File: config.mk
export PLATFORM = ihp-sg13g2
export DESIGN_NAME = seven_segment_scanner
export DESIGN_NICKNAME = d
export VERILOG_FILES = /design/src/rtl/seven_segment_scanner.sv
export SDC_FILE = /design/constraint.sdc
export NUM_CORES = 1
export LEC_CHECK = 0
export ABC_AREA = 1
export BUFFER_PORTS_ARGS = -buffer_cell sg13g2_buf_2
export CELL_PAD_IN_SITES_DETAIL_PLACEMENT = 0
export CELL_PAD_IN_SITES_GLOBAL_PLACEMENT = 1
export CORE_ASPECT_RATIO = 0.8
export CORE_MARGIN = 35
export CORE_UTILIZATION = 45
export CTS_BUF_LIST = sg13g2_buf_8
export DETAILED_ROUTE_END_ITERATION = 16
export HOLD_SLACK_MARGIN = 0.06
export PLACE_DENSITY = 0.9
export SETUP_SLACK_MARGIN = 0.3
export SYNTH_ARGS = -nofsm -noshare
export SYNTH_HDL_FRONTEND = slang
export SYNTH_SLANG_ARGS = --single-unit
File: constraint.sdc
create_clock -name clk -period 1.6 [get_ports clk]
set_input_delay 0.16 -clock clk [delete_from_list [all_inputs] [get_ports clk]]
set_output_delay 0.16 -clock clk [all_outputs]
set_load 0.01 [all_outputs]
File: src/rtl/seven_segment_scanner.sv
// Multiplexed seven-segment display scanner with double-buffered value,
// leading-zero blanking and decimal or hex glyphs.
//
// Ports:
//   clk         rising-edge clock
//   reset       synchronous active-high reset
//   load        one-cycle strobe capturing load_value/load_dp
//   load_value  one nibble per digit, digit 0 least significant
//   load_dp     decimal point per digit
//   lzb         leading-zero blanking enable (live)
//   seg         segments {a,b,c,d,e,f,g}, active-high
//   dp          decimal point of the driven digit
//   digit_en    one-hot enable of the driven digit
//   pending     a loaded value waits for the frame boundary
//   frame_done  one-cycle pulse after the last digit of a frame
module seven_segment_scanner #(
  parameter int NUM_DIGITS  = 4,
  parameter int REFRESH_DIV = 50000,
  parameter int HEX_MODE    = 0
) (
  input  logic                    clk,
  input  logic                    reset,
  input  logic                    load,
  input  logic [4*NUM_DIGITS-1:0] load_value,
  input  logic [NUM_DIGITS-1:0]   load_dp,
  input  logic                    lzb,
  output logic [6:0]              seg,
  output logic                    dp,
  output logic [NUM_DIGITS-1:0]   digit_en,
  output logic                    pending,
  output logic                    frame_done
);

  localparam int CW = (REFRESH_DIV > 2) ? $clog2(REFRESH_DIV) : 1;
  localparam int PW = (NUM_DIGITS > 1) ? $clog2(NUM_DIGITS) : 1;
  localparam int VW = 4 * NUM_DIGITS;
  localparam bit HEX = (HEX_MODE != 0);

  localparam logic [CW-1:0] CNT_LAST = CW'(REFRESH_DIV - 1);
  localparam logic [PW-1:0] PTR_LAST = PW'(NUM_DIGITS - 1);

  function automatic logic [6:0] glyph(input logic [3:0] n);
    logic [6:0] g;
    unique case (n)
      4'h0: g = 7'b1111110;
      4'h1: g = 7'b0110000;
      4'h2: g = 7'b1101101;
      4'h3: g = 7'b1111001;
      4'h4: g = 7'b0110011;
      4'h5: g = 7'b1011011;
      4'h6: g = 7'b1011111;
      4'h7: g = 7'b1110000;
      4'h8: g = 7'b1111111;
      4'h9: g = 7'b1111011;
      4'hA: g = HEX ? 7'b1110111 : 7'b0000001;
      4'hB: g = HEX ? 7'b0011111 : 7'b0000001;
      4'hC: g = HEX ? 7'b1001110 : 7'b0000001;
      4'hD: g = HEX ? 7'b0111101 : 7'b0000001;
      4'hE: g = HEX ? 7'b1001111 : 7'b0000001;
      4'hF: g = HEX ? 7'b1000111 : 7'b0000001;
    endcase
    return g;
  endfunction

  logic [CW-1:0]         cnt_q, cnt_d;
  logic [PW-1:0]         ptr_q, ptr_d;
  logic [6:0]            seg_q, seg_d;
  logic                  dp_q, dp_d;
  logic [NUM_DIGITS-1:0] en_q, en_d;
  logic                  fd_q, fd_d;
  logic                  pend_q, pend_d;
  logic [VW-1:0]         act_v_q, act_v_d;
  logic [NUM_DIGITS-1:0] act_dp_q, act_dp_d;
  logic [VW-1:0]         sh_v_q, sh_v_d;
  logic [NUM_DIGITS-1:0] sh_dp_q, sh_dp_d;

  logic                  tick;
  logic                  last;
  logic                  swap;
  logic [NUM_DIGITS-1:0] blank;
  logic                  hi_zero;
  logic [3:0]            nib;
  logic                  sel_dp;
  logic                  sel_blank;
  logic [NUM_DIGITS-1:0] en_sel;

  // Blanking walks down from the most significant digit; a digit is
  // blanked only while every nibble above and including it is zero.
  always_comb begin
    blank   = '0;
    hi_zero = 1'b1;
    for (int k = NUM_DIGITS - 1; k >= 0; k--) begin
      hi_zero = hi_zero & (act_v_q[4*k +: 4] == 4'h0);
      if (k != 0) blank[k] = lzb & hi_zero;
    end
  end

  always_comb begin
    nib       = 4'h0;
    sel_dp    = 1'b0;
    sel_blank = 1'b0;
    en_sel    = '0;
    for (int k = 0; k < NUM_DIGITS; k++) begin
      if (ptr_q == PW'(k)) begin
        nib       = act_v_q[4*k +: 4];
        sel_dp    = act_dp_q[k];
        sel_blank = blank[k];
        en_sel[k] = 1'b1;
      end
    end
  end

  always_comb begin
    tick = (cnt_q == CNT_LAST);
    last = (ptr_q == PTR_LAST);
    swap = tick & last;

    cnt_d    = tick ? '0 : cnt_q + 1'b1;
    ptr_d    = ptr_q;
    seg_d    = seg_q;
    dp_d     = dp_q;
    en_d     = en_q;
    fd_d     = swap;
    pend_d   = pend_q;
    act_v_d  = act_v_q;
    act_dp_d = act_dp_q;
    sh_v_d   = sh_v_q;
    sh_dp_d  = sh_dp_q;

    if (tick) begin
      ptr_d = last ? '0 : ptr_q + 1'b1;
      seg_d = sel_blank ? 7'b0 : glyph(nib);
      dp_d  = sel_dp;
      en_d  = en_sel;
    end

    // The active value only changes at the frame boundary; a load that
    // lands on that boundary bypasses the shadow entirely.
    if (swap) begin
      if (load) begin
        act_v_d  = load_value;
        act_dp_d = load_dp;
        pend_d   = 1'b0;
      end else if (pend_q) begin
        act_v_d  = sh_v_q;
        act_dp_d = sh_dp_q;
        pend_d   = 1'b0;
      end
    end else if (load) begin
      sh_v_d  = load_value;
      sh_dp_d = load_dp;
      pend_d  = 1'b1;
    end
  end

  always_ff @(posedge clk) begin
    if (reset) begin
      cnt_q    <= '0;
      ptr_q    <= '0;
      seg_q    <= '0;
      dp_q     <= 1'b0;
      en_q     <= '0;
      fd_q     <= 1'b0;
      pend_q   <= 1'b0;
      act_v_q  <= '0;
      act_dp_q <= '0;
      sh_v_q   <= '0;
      sh_dp_q  <= '0;
    end else begin
      cnt_q    <= cnt_d;
      ptr_q    <= ptr_d;
      seg_q    <= seg_d;
      dp_q     <= dp_d;
      en_q     <= en_d;
      fd_q     <= fd_d;
      pend_q   <= pend_d;
      act_v_q  <= act_v_d;
      act_dp_q <= act_dp_d;
      sh_v_q   <= sh_v_d;
      sh_dp_q  <= sh_dp_d;
    end
  end

  assign seg        = seg_q;
  assign dp         = dp_q;
  assign digit_en   = en_q;
  assign pending    = pend_q;
  assign frame_done = fd_q;

endmodule

File: ihp-sg13g2_excerpts/config.mk
# From ihp-sg13g2/config.mk (excerpt)
# The design's config.mk overrides what is set with ?=.
export DONT_USE_CELLS += \
sg13g2_lgcp_1 \
sg13g2_sighold \
sg13g2_slgcp_1 \
sg13g2_dfrbp_2
export IO_PLACER_V ?= Metal2
export IO_PLACER_H ?= Metal3
export CORE_MARGIN ?= 17.5
export PLACE_DENSITY ?= 0.65
export MIN_ROUTING_LAYER    ?= Metal2
export MAX_ROUTING_LAYER    ?= Metal5
File: ihp-sg13g2_excerpts/tech.lef
# From ihp-sg13g2/lef/sg13g2_tech.lef (excerpt)
LAYER Metal1
  TYPE ROUTING ;
  DIRECTION HORIZONTAL ;
  PITCH 0.42 ;
  WIDTH 0.16 ;
END Metal1
LAYER Metal2
  TYPE ROUTING ;
  DIRECTION VERTICAL ;
  PITCH 0.48 ;
  WIDTH 0.20 ;
END Metal2
LAYER Metal3
  TYPE ROUTING ;
  DIRECTION HORIZONTAL ;
  PITCH 0.42 ;
  WIDTH 0.20 ;
END Metal3
LAYER Metal4
  TYPE ROUTING ;
  DIRECTION VERTICAL ;
  PITCH 0.48 ;
  WIDTH 0.20 ;
END Metal4
LAYER Metal5
  TYPE ROUTING ;
  DIRECTION HORIZONTAL ;
  PITCH 0.42 ;
  WIDTH 0.20 ;
END Metal5
# From ihp-sg13g2/lef/sg13g2_stdcell.lef (excerpt)
SITE CoreSite
  CLASS CORE ;
  SIZE 0.48 BY 3.78 ;
END CoreSite
File: ihp-sg13g2_excerpts/setRC.tcl
# From ihp-sg13g2/setRC.tcl (excerpt)
# Resistance in kohm and capacitance in pF, per um of wire. Final timing uses extracted values instead.
set_layer_rc -layer Metal2 -resistance 2.53519E-03 -capacitance 1.69121E-04
set_layer_rc -layer Metal3 -resistance 1.54329E-03 -capacitance 1.82832E-04
set_layer_rc -layer Metal4 -resistance 6.31424E-04 -capacitance 1.66454E-04
set_layer_rc -layer Metal5 -resistance 6.84051E-04 -capacitance 8.57431E-05
set_wire_rc -signal -resistance 2.07259E-03 -capacitance 1.73072E-04
set_wire_rc -clock -resistance 2.48603E-03 -capacitance 1.44812E-04
File: ihp-sg13g2_excerpts/cells.lib
/* Parts of the Liberty data used for synthesis and timing (excerpt, values as in the source).
   Cells: for some kinds of gate, the type with the most total area after synthesis of the first
   run. It also covers part of the worst setup path after layout of the first run. Some of that
   path's arcs have their delay table, with only the index points near the path's slews and loads.
   Where several tables fit an arc's edges, the slowest sets its delay; tables that set no delay on
   this path are left out. The other tables are samples, cut to their first index points. Everything
   else is left out. */
/* ihp-sg13g2/lib/sg13g2_stdcell_typ_1p20V_25C.lib */
library (sg13g2_stdcell_typ_1p20V_25C) {
  delay_model : table_lookup;
  capacitive_load_unit (1,pf);
  leakage_power_unit : "1pW";
  time_unit : "1ns";
  voltage_unit : "1V";
  input_threshold_pct_fall : 50;
  input_threshold_pct_rise : 50;
  nom_temperature : 25;
  nom_voltage : 1.2;
  output_threshold_pct_fall : 50;
  output_threshold_pct_rise : 50;
  slew_lower_threshold_pct_fall : 20;
  slew_lower_threshold_pct_rise : 20;
  slew_upper_threshold_pct_fall : 80;
  slew_upper_threshold_pct_rise : 80;
  operating_conditions (sg13g2_stdcell_typ_1p20V_25C) {
    process : 1;
    temperature : 25;
    voltage : 1.2;
  }
  lu_table_template (TIMING_DELAY_7x7ds1) {
    variable_1 : input_net_transition;
    variable_2 : total_output_net_capacitance;
  }
  power_lut_template (passive_POWER_7x1ds1) {
    variable_1 : input_transition_time;
  }
  cell (sg13g2_a21oi_1) {
    area : 9.072;
    cell_leakage_power : 114.477;
    pin (Y) {
      direction : "output";
      function : "!((A1*A2)+B1)";
      timing () {
        related_pin : "B1";
        timing_sense : negative_unate;
        timing_type : combinational;
        when : "(A1 * !A2)";
        cell_fall (TIMING_DELAY_7x7ds1) {
          index_1 ("0.0966, 0.174, 0.3294");
          index_2 ("0.001, 0.0234");
          values ( \
            "0.0440485, 0.120523", \
            "0.0556424, 0.155019", \
            "0.0705636, 0.206756" \
          );
        }
      }
    }
    pin (A1) {
      direction : "input";
      capacitance : 0.00301392;
    }
    pin (A2) {
      direction : "input";
      capacitance : 0.00304949;
    }
    pin (B1) {
      direction : "input";
      capacitance : 0.00287829;
    }
  }
  cell (sg13g2_buf_1) {
    area : 7.2576;
    pin (X) {
      direction : "output";
      function : "A";
      timing () {
        related_pin : "A";
        timing_sense : positive_unate;
        timing_type : combinational;
        cell_fall (TIMING_DELAY_7x7ds1) {
          index_1 ("0.0186, 0.0966, 0.174");
          index_2 ("0.001, 0.0234");
          values ( \
            "0.0526983, 0.107891", \
            "0.0854813, 0.142136", \
            "0.105421, 0.163464" \
          );
        }
      }
    }
    pin (A) {
      direction : "input";
      capacitance : 0.00226339;
    }
  }
  cell (sg13g2_dfrbpq_1) {
    area : 48.9888;
    cell_leakage_power : 510.516;
    pin (Q) {
      direction : "output";
      function : "IQ";
    }
    pin (CLK) {
      direction : "input";
      capacitance : 0.00276968;
      internal_power () {
        rise_power (passive_POWER_7x1ds1) {
          index_1 ("0.0186, 0.0966");
          values ( \
            "0.0110468, 0.0106605" \
          );
        }
      }
    }
    pin (D) {
      direction : "input";
      capacitance : 0.00141962;
    }
    pin (RESET_B) {
      direction : "input";
      capacitance : 0.00508666;
    }
    ff (IQ,IQN) {
      clear : "RESET_B'";
      clocked_on : "CLK";
      next_state : "D";
    }
  }
  cell (sg13g2_dfrbpq_2) {
    area : 50.8032;
    pin (Q) {
      direction : "output";
      function : "IQ";
      timing () {
        related_pin : "CLK";
        timing_sense : non_unate;
        timing_type : rising_edge;
        cell_fall (TIMING_DELAY_7x7ds1) {
          index_1 ("0.0186, 0.0966");
          index_2 ("0.001, 0.0468");
          values ( \
            "0.166796, 0.229169", \
            "0.204373, 0.266674" \
          );
        }
      }
    }
    pin (CLK) {
      direction : "input";
      capacitance : 0.00277906;
    }
    pin (D) {
      direction : "input";
      capacitance : 0.00142328;
    }
    pin (RESET_B) {
      direction : "input";
      capacitance : 0.00513072;
    }
    ff (IQ,IQN) {
      clear : "RESET_B'";
      clocked_on : "CLK";
      next_state : "D";
    }
  }
  cell (sg13g2_inv_1) {
    area : 5.4432;
    cell_leakage_power : 63.0032;
    pin (Y) {
      direction : "output";
      function : "!(A)";
    }
    pin (A) {
      direction : "input";
      capacitance : 0.00286745;
    }
  }
  cell (sg13g2_nand2_1) {
    area : 7.2576;
    cell_leakage_power : 81.2456;
    pin (Y) {
      direction : "output";
      function : "!(A*B)";
    }
    pin (A) {
      direction : "input";
      capacitance : 0.00288593;
    }
    pin (B) {
      direction : "input";
      capacitance : 0.00297812;
    }
  }
  cell (sg13g2_nand2b_1) {
    area : 9.072;
    pin (Y) {
      direction : "output";
      function : "!(!A_N*B)";
      timing () {
        related_pin : "B";
        timing_sense : negative_unate;
        timing_type : combinational;
        cell_fall (TIMING_DELAY_7x7ds1) {
          index_1 ("0.0186, 0.0966");
          index_2 ("0.001, 0.0234");
          values ( \
            "0.0378554, 0.132506", \
            "0.0611691, 0.167966" \
          );
        }
      }
    }
    pin (A_N) {
      direction : "input";
      capacitance : 0.00224218;
    }
    pin (B) {
      direction : "input";
      capacitance : 0.00302537;
    }
  }
  cell (sg13g2_nor4_2) {
    area : 21.7728;
    pin (Y) {
      direction : "output";
      function : "!(A+B+C+D)";
      timing () {
        related_pin : "D";
        timing_sense : negative_unate;
        timing_type : combinational;
        cell_rise (TIMING_DELAY_7x7ds1) {
          index_1 ("0.0186, 0.0966");
          index_2 ("0.001, 0.0468");
          values ( \
            "0.0622659, 0.339914", \
            "0.0865372, 0.365531" \
          );
        }
      }
    }
    pin (A) {
      direction : "input";
      capacitance : 0.00575888;
    }
    pin (B) {
      direction : "input";
      capacitance : 0.00571716;
    }
    pin (C) {
      direction : "input";
      capacitance : 0.00567206;
    }
    pin (D) {
      direction : "input";
      capacitance : 0.00553397;
    }
  }
  cell (sg13g2_o21ai_1) {
    area : 9.072;
    cell_leakage_power : 126.64;
    pin (Y) {
      direction : "output";
      function : "!((A1+A2)*B1)";
      timing () {
        related_pin : "A1";
        timing_sense : negative_unate;
        timing_type : combinational;
        cell_rise (TIMING_DELAY_7x7ds1) {
          index_1 ("0.0186, 0.0966");
          index_2 ("0.001, 0.0234");
          values ( \
            "0.0668415, 0.223627", \
            "0.0953483, 0.256032" \
          );
        }
      }
    }
    pin (A1) {
      direction : "input";
      capacitance : 0.00337155;
    }
    pin (A2) {
      direction : "input";
      capacitance : 0.0033406;
    }
    pin (B1) {
      direction : "input";
      capacitance : 0.00320963;
    }
  }
}
# The excerpt's cells in the synthesized netlist of the first run
# synth_cell_usage
cell_type,n,total_area_um2
dfrbpq_1,72,3527.2
o21ai_1,76,689.5
a21oi_1,48,435.5
inv_1,66,359.3
nand2_1,40,290.3
buf_1,15,108.9
nand2b_1,2,18.1
types not in the excerpt (18),90,847.1
all cells,409,6275.8

# Worst setup path after layout of the first run, arc by arc
# Loads are pin plus wire capacitance. Wire resistance can move a delay away from a plain table lookup.
# layout_launch
path_kind,register -> register
launch_clk_at_ns,0.2271
# layout_arcs
cell_type,arc,edge_in_out,input_wire_delay_ns,input_transition_ns,fanout,output_load_pF,arc_delay_ns,t_out_ns
dfrbpq_2,CLK->Q,rise->fall,0.0000,0.0301,2,0.0109,0.1858,0.4129
nor2_2,A->Y,fall->rise,0.0001,0.0303,1,0.0046,0.0539,0.4669
nand3_1,A->Y,rise->fall,0.0000,0.0384,1,0.0082,0.0952,0.5622
nor4_2,D->Y,fall->rise,0.0001,0.0918,1,0.0063,0.1172,0.6795
nand3b_1,B->Y,rise->fall,0.0001,0.1192,2,0.0078,0.1314,0.8109
buf_1,A->X,fall->fall,0.0001,0.0964,1,0.0064,0.0991,0.9101
nor2_2,B->Y,fall->rise,0.0001,0.0312,3,0.0165,0.0829,0.9930
nand2b_1,B->Y,rise->fall,0.0003,0.0878,1,0.0106,0.1035,1.0968
buf_8,A->X,fall->fall,0.0001,0.0777,8,0.0890,0.1218,1.2187
buf_16,A->X,fall->fall,0.0015,0.0491,8,0.0424,0.0849,1.3052
o21ai_1,A1->Y,fall->rise,0.0002,0.0245,1,0.0103,0.1345,1.4398
a21oi_1,B1->Y,rise->fall,0.0002,0.1378,1,0.0046,0.0643,1.5043
# layout_path_end
arrival_ns,1.5043
required_ns,1.7074
setup_slack_ns,0.2030

==> results_dict.tcl, run 1 <==
set metrics [dict create \
    fin_nets 622 \
    netlist.area_leader.share_pct 56.2 \
    drt_iter0_drc 122 \
    num_rows 27 \
    grt-ovfl-total 0 \
    initial_utilization_pct 46.8 \
    final.min_clock_period_ns 1.40 \
    required_ns 1.71 \
    cts_htree_levels 4 \
    ys_ff_latch 72 \
    cp_max_fo 8 \
    path_class "flop to flop" \
    clock_path_buffers 2 \
    grt_setup_unrepaired "yes" \
    synth_cell_type_count 25 \
    hold_violations 0 \
    numCtsBuffers 17 \
    grt_pass1_wl_um 19200 \
    synth_warnings 1 \
    die_h_um 176 \
    num_antenna_cells 0 \
    drive_gt1_share_pct 22.7 \
    synth.area.top_cells "dfrbpq_1, o21ai_1, a21oi_1, inv_1, nand2_1" \
    gp_congestion 0.516 \
    layout_commonest_cell "o21ai_1" \
    max_slew.worst_pin.slew_ns 0.209 \
    fin_skew_ns 0.00576 \
    mostFrequentLayoutCells "o21ai_1, tiehi, inv_1" \
    cts_tree "done" \
    hold_path_class "primary input to flop" \
    netlist_area_mm2 0.00628 \
    clk_transition_reported_paths_ns 0.03 \
    syn_avg_cell_area_um2 15.3 \
    postCtsHoldBufs 0 \
    fillers 674 \
    clock_latency_ns 0.23 \
    worstPathArrival_ns 1.50 \
    drc 0 \
    finalCritPeriodShare_pct 87.3 \
    wl_per_cell_um 20.7 \
    root_buffer "buf_8" \
    synth_area_leader_cell "dfrbpq_1" \
    powerDensity_mw_per_mm2 457 \
    dp_hpwl_um 9000 \
    finalWirelength_um 12500 \
    grt_usage_pct 4.69 \
    grt_max_degree 17 \
    irDropWorstVdd_mv 4.38 \
    area_delta_synth_final_pct 38.5 \
    violations "fanout limit" \
    outcome "finished with violations" \
    max-cap-violations 0 \
    p_leak_nw 353 \
    final_antenna_net_count 0 \
    drv_fanout 1 \
    dp.cells 531 \
    tns_ns 0 \
    yosysSeqAreaShare_pct 56.2 \
    setup_slack_ns 0.203 \
    clock.fmax_mhz 716 \
    setup_viol 0 \
    dp_slack_ns -0.0527 \
    vias 3155 \
    report.final.slew_viol_count 0 \
    pin_count 38 \
    coreArea_mm2 0.0134 \
    die_area_mm2 0.0355 \
    fin_cells 604 \
    relSlewSlack_pct 91.7 \
    dieWidth_um 202 \
    end_kind "flop" \
    clock_sinks 72 \
    first_pass_iters 6 \
    grt_pass1_vias 3190 \
    tap_cells 0 \
    final_util_pct 64.8 \
    viasPerCell 5.22 \
    antenna_found_initial 0 \
    syn_inst 409 \
    place.port_buffers 37 \
    start_kind "flop" \
]
-- metal layers --
metal   track usage, %  wire, µm
Metal5               0         0
Metal4               0       365
Metal3            7.88      5820
Metal2            11.2      6300
-- cell type report --
type                       count  area [µm²]  area share (%)
tie                           72         523            6.01
sequential                    72        3540            40.7
clock buffer                  17         401            4.61
timing repair buffer         118        1430            16.4
inverter                      67         390            4.49
clock inverter                 8        43.5           0.501
multi-input combinational    250        2370            27.3
-- cells in the mapped netlist --
cell type,n
nor2b_2,1
and3_1,2
nor2b_1,3
tiehi,1
nand2_1,40
a21o_1,3
nand2b_1,2
nor3_1,17
buf_2,4
a22oi_1,6
a21oi_1,48
nand4_1,3
dfrbpq_1,72
nand2b_2,1
nor4_1,2
nand3_1,6
and2_1,2
buf_1,15
nand2_2,2
o21ai_1,76
inv_8,1
nor3_2,3
inv_1,66
nor2_1,31
nand3b_1,2
-- flip-flops by register name, indices dropped and copies added, names as in the netlist --
name / cells
act_dp_q: 4
sh_dp_q: 4
cnt_q: 16
pending: 1
sh_v_q: 16
ptr_q: 2
frame_done: 1
digit_en: 4
act_v_q: 16
dp: 1
seg: 7
-- critical path, cell delays in order, from the launching register on --
cell	delay, ns
dfrbpq_2	0.19
nor2_2	0.05
nand3_1	0.10
nor4_2	0.12
nand3b_1	0.13
buf_1	0.10
nor2_2	0.08
nand2b_1	0.10
buf_8	0.12
buf_16	0.08
o21ai_1	0.13
a21oi_1	0.06
-- path summary, 6_finish.rpt --
path,cells after the start,start,end,slack (ns)
setup / recovery,11,cnt_q[5],act_v_q[15],0.20
hold / removal,2,reset,pending,0.11
setup reg to reg,11,cnt_q[5],act_v_q[15],0.20
hold reg to reg,1,cnt_q[0],cnt_q[0],0.27
-- report_power, final --
group          switching (mW)  internal, mW  total, mW
sequential            0.00788          2.48       2.49
clock                   0.491         0.787       1.28
combinational           0.120        0.0852      0.205
-- metrics by stage --
stage          hold slack [ns]  power (mW)  cell area (µm²)
4_1_cts                 0.0908        3.99             8390
6_report                 0.109        3.97             8690
2_1_floorplan            0.219        2.61             6790
5_1_grt                  0.100        4.10             8690
3_5_place_dp             0.278        2.67             7320
3_3_place_gp             0.268        2.67             7310
-- repair_timing --
action,in CTS,in global routing
setup buffers,34,14
resized for setup,47,38
setup endpoints to repair,53,68
pin swaps,19,23
-- cell families (layout without fill, tap and decap cells) --
logic type      count (synthesis)  in the layout  synth area share, %
compound gates                133            133                 19.6
buf+inv                        86            210                 8.33
flops                          72             72                 56.2
other cells                     1             72                0.116
simple gates                  117            117                 15.8
Note: power is estimated with default switching activity, not from simulation.
==> run 2: changes to the inputs <==
==> constraint.sdc (replaced) <==
create_clock -name clk -period 1.6 [get_ports clk]
set_input_delay 0.32 -clock clk [delete_from_list [all_inputs] [get_ports clk]]
set_output_delay 0.32 -clock clk [all_outputs]
set_load 0.01 [all_outputs]
==> results_dict.tcl, run 2 (synthesis gave the netlist of run 1 again) <==
set metrics [dict create \
    max_slew.worst_pin.slew_ns 0.235 \
    relSlewSlack_pct 90.6 \
    max-cap-violations 0 \
    r2r-start "cnt_q[5]" \
    required_ns 1.71 \
    fillers 721 \
    drc 0 \
    r2r_cells 13 \
    violations "fanout limit" \
    worstPathArrival_ns 1.62 \
    hold_start "cnt_q[0]" \
    final.min_clock_period_ns 1.51 \
    powerDensity_mw_per_mm2 483 \
    irDropWorstVdd_mv 3.79 \
    grt_pass1_wl_um 18500 \
    fin_nets 613 \
    wl_per_cell_um 19.9 \
    finalCritPeriodShare_pct 94.2 \
    layout_commonest_cell "inv_1" \
    fin_hold_ws_ns 0.268 \
    pin_count 38 \
    dieWidth_um 202 \
    dp_slack_ns 0.0600 \
    gp_congestion 0.516 \
    grt-ovfl-total 0 \
    p_leak_nw 365 \
    die_area_mm2 0.0355 \
    area_delta_synth_final_pct 31.7 \
    fin_cells 602 \
    drv_fanout 1 \
    clock_path_buffers 2 \
    p_int_mw 3.35 \
    final_antenna_net_count 0 \
    tns_ns 0 \
    p_clk_share_pct 33.1 \
    root_buffer "buf_8" \
    initial_utilization_pct 46.8 \
    numCtsBuffers 17 \
    coreArea_mm2 0.0134 \
    grt_usage_pct 4.48 \
    setup_viol 0 \
    grt_pass1_vias 3201 \
    drt_iter0_drc 128 \
    end_kind "flop" \
    first_pass_iters 4 \
    dp_hpwl_um 8770 \
    multi_input_comb_area_mm2 0.00231 \
    cp_max_fo 4 \
    grt_max_degree 17 \
    outcome "finished with violations" \
    finalWirelength_um 12000 \
    cts_tree "done" \
    use_metal3_pct 7.86 \
    num_rows 27 \
    clock_latency_ns 0.23 \
    die_h_um 176 \
    dp.cells 530 \
    path_class "flop to flop" \
    rrSetupSlack_ns 0.09 \
    seq_area_mm2 0.00353 \
    top_usage_layer "Metal2" \
    power_frac_comb_pct 4.5 \
    hold_violations 0 \
    start_kind "flop" \
    seqPwrFrac_pct 62.3 \
    metal2_usage_pct 10.3 \
    r2r-end "pending" \
    drive_gt1_share_pct 18.3 \
    cts_htree_levels 4 \
    place.port_buffers 37 \
    final_util_pct 61.6 \
    holdPathEnd "cnt_q[0]" \
    clock_sinks 72 \
    mostFrequentLayoutCells "inv_1, o21ai_1, tiehi" \
    hold_path_class "flop to flop" \
    antenna_found_initial 0 \
    power.switching_uw 641 \
    tap_cells 0 \
    clk_transition_reported_paths_ns 0.03 \
    whs_path_depth 1 \
    clock.fmax_mhz 664 \
    viasPerCell 5.12 \
    vias 3082 \
    setup_slack_ns 0.0932 \
    fin_skew_ns 0.00541 \
    report.final.slew_viol_count 0 \
    grt_setup_unrepaired "yes" \
    gr-usage-metal4_pct 0 \
    num_antenna_cells 0 \
    switching_share_pct 16.1 \
    largestRegisters "act_v_q (16), cnt_q (16), sh_v_q (16)" \
]
==> run 2: power by group through the flow <==
stage | Clock, mW | Combinational [mW] | Sequential, mW
5_1_grt | 1.42 | 0.204 | 2.49
2_1_floorplan | 0 | 0.0982 | 2.51
3_5_place_dp | 0 | 0.153 | 2.51
6_report | 1.32 | 0.180 | 2.49
3_3_place_gp | 0 | 0.150 | 2.51
4_1_cts | 1.35 | 0.157 | 2.49
==> run 2: how the worst max path moves through the flow <==
stage,start,endpoint,slack (ns)
after floorplan,cnt_q[0],cnt_q[15],0.28
after global placement,cnt_q[0],cnt_q[15],0.16
after detailed placement,cnt_q[0],cnt_q[15],0.06
after CTS,cnt_q[1],cnt_q[14],0.25
after global routing,cnt_q[5],pending,0.02
final,cnt_q[5],pending,0.09
==> run 2: through the flow <==
stage	cell area, µm²	power (mW)
after CTS	7950	3.99
final	8270	3.99
after floorplan	6790	2.61
after detailed placement	7220	2.66
after global routing	8270	4.11
after global placement	7220	2.66
==> run 2: cell type report <==
type / count / share of cell area (%)
Timing Repair Buffer: 109 / 12.5
Clock inverter: 15 / 0.987
Clock buffer: 17 / 4.85
Sequential cell: 72 / 42.7
Inverter: 67 / 4.65
Tie cell: 72 / 6.32
Multi-Input combinational cell: 250 / 27.9
==> run 2: critical path, stage by stage, from the launching register on <==
cell and delay (ns):
dfrbpq_2 0.20, nor2_2 0.05, nand3_1 0.13, nor4_2 0.16, nand3b_1 0.18, nor2_2 0.13, buf_1 0.10, buf_1 0.07
buf_1 0.07, buf_1 0.06, buf_1 0.07, buf_1 0.07, buf_2 0.07, nor3_2 0.03
==> run 2: per-layer routing <==
layer	vias to the layer above	wire (µm)
Metal4	2	227
Metal1	1712	-
Metal3	46	5620
Metal5	-	18
Metal2	1322	6140
==> run 2: what timing repair did <==
| item | in CTS | in global routing |
|---|---|---|
| endpoints found under the setup margin | 50 | 68 |
| resized for setup | 18 | 41 |
| hold buffers | 0 | 0 |
| pin swaps | 10 | 14 |
| setup buffers | 25 | 15 |
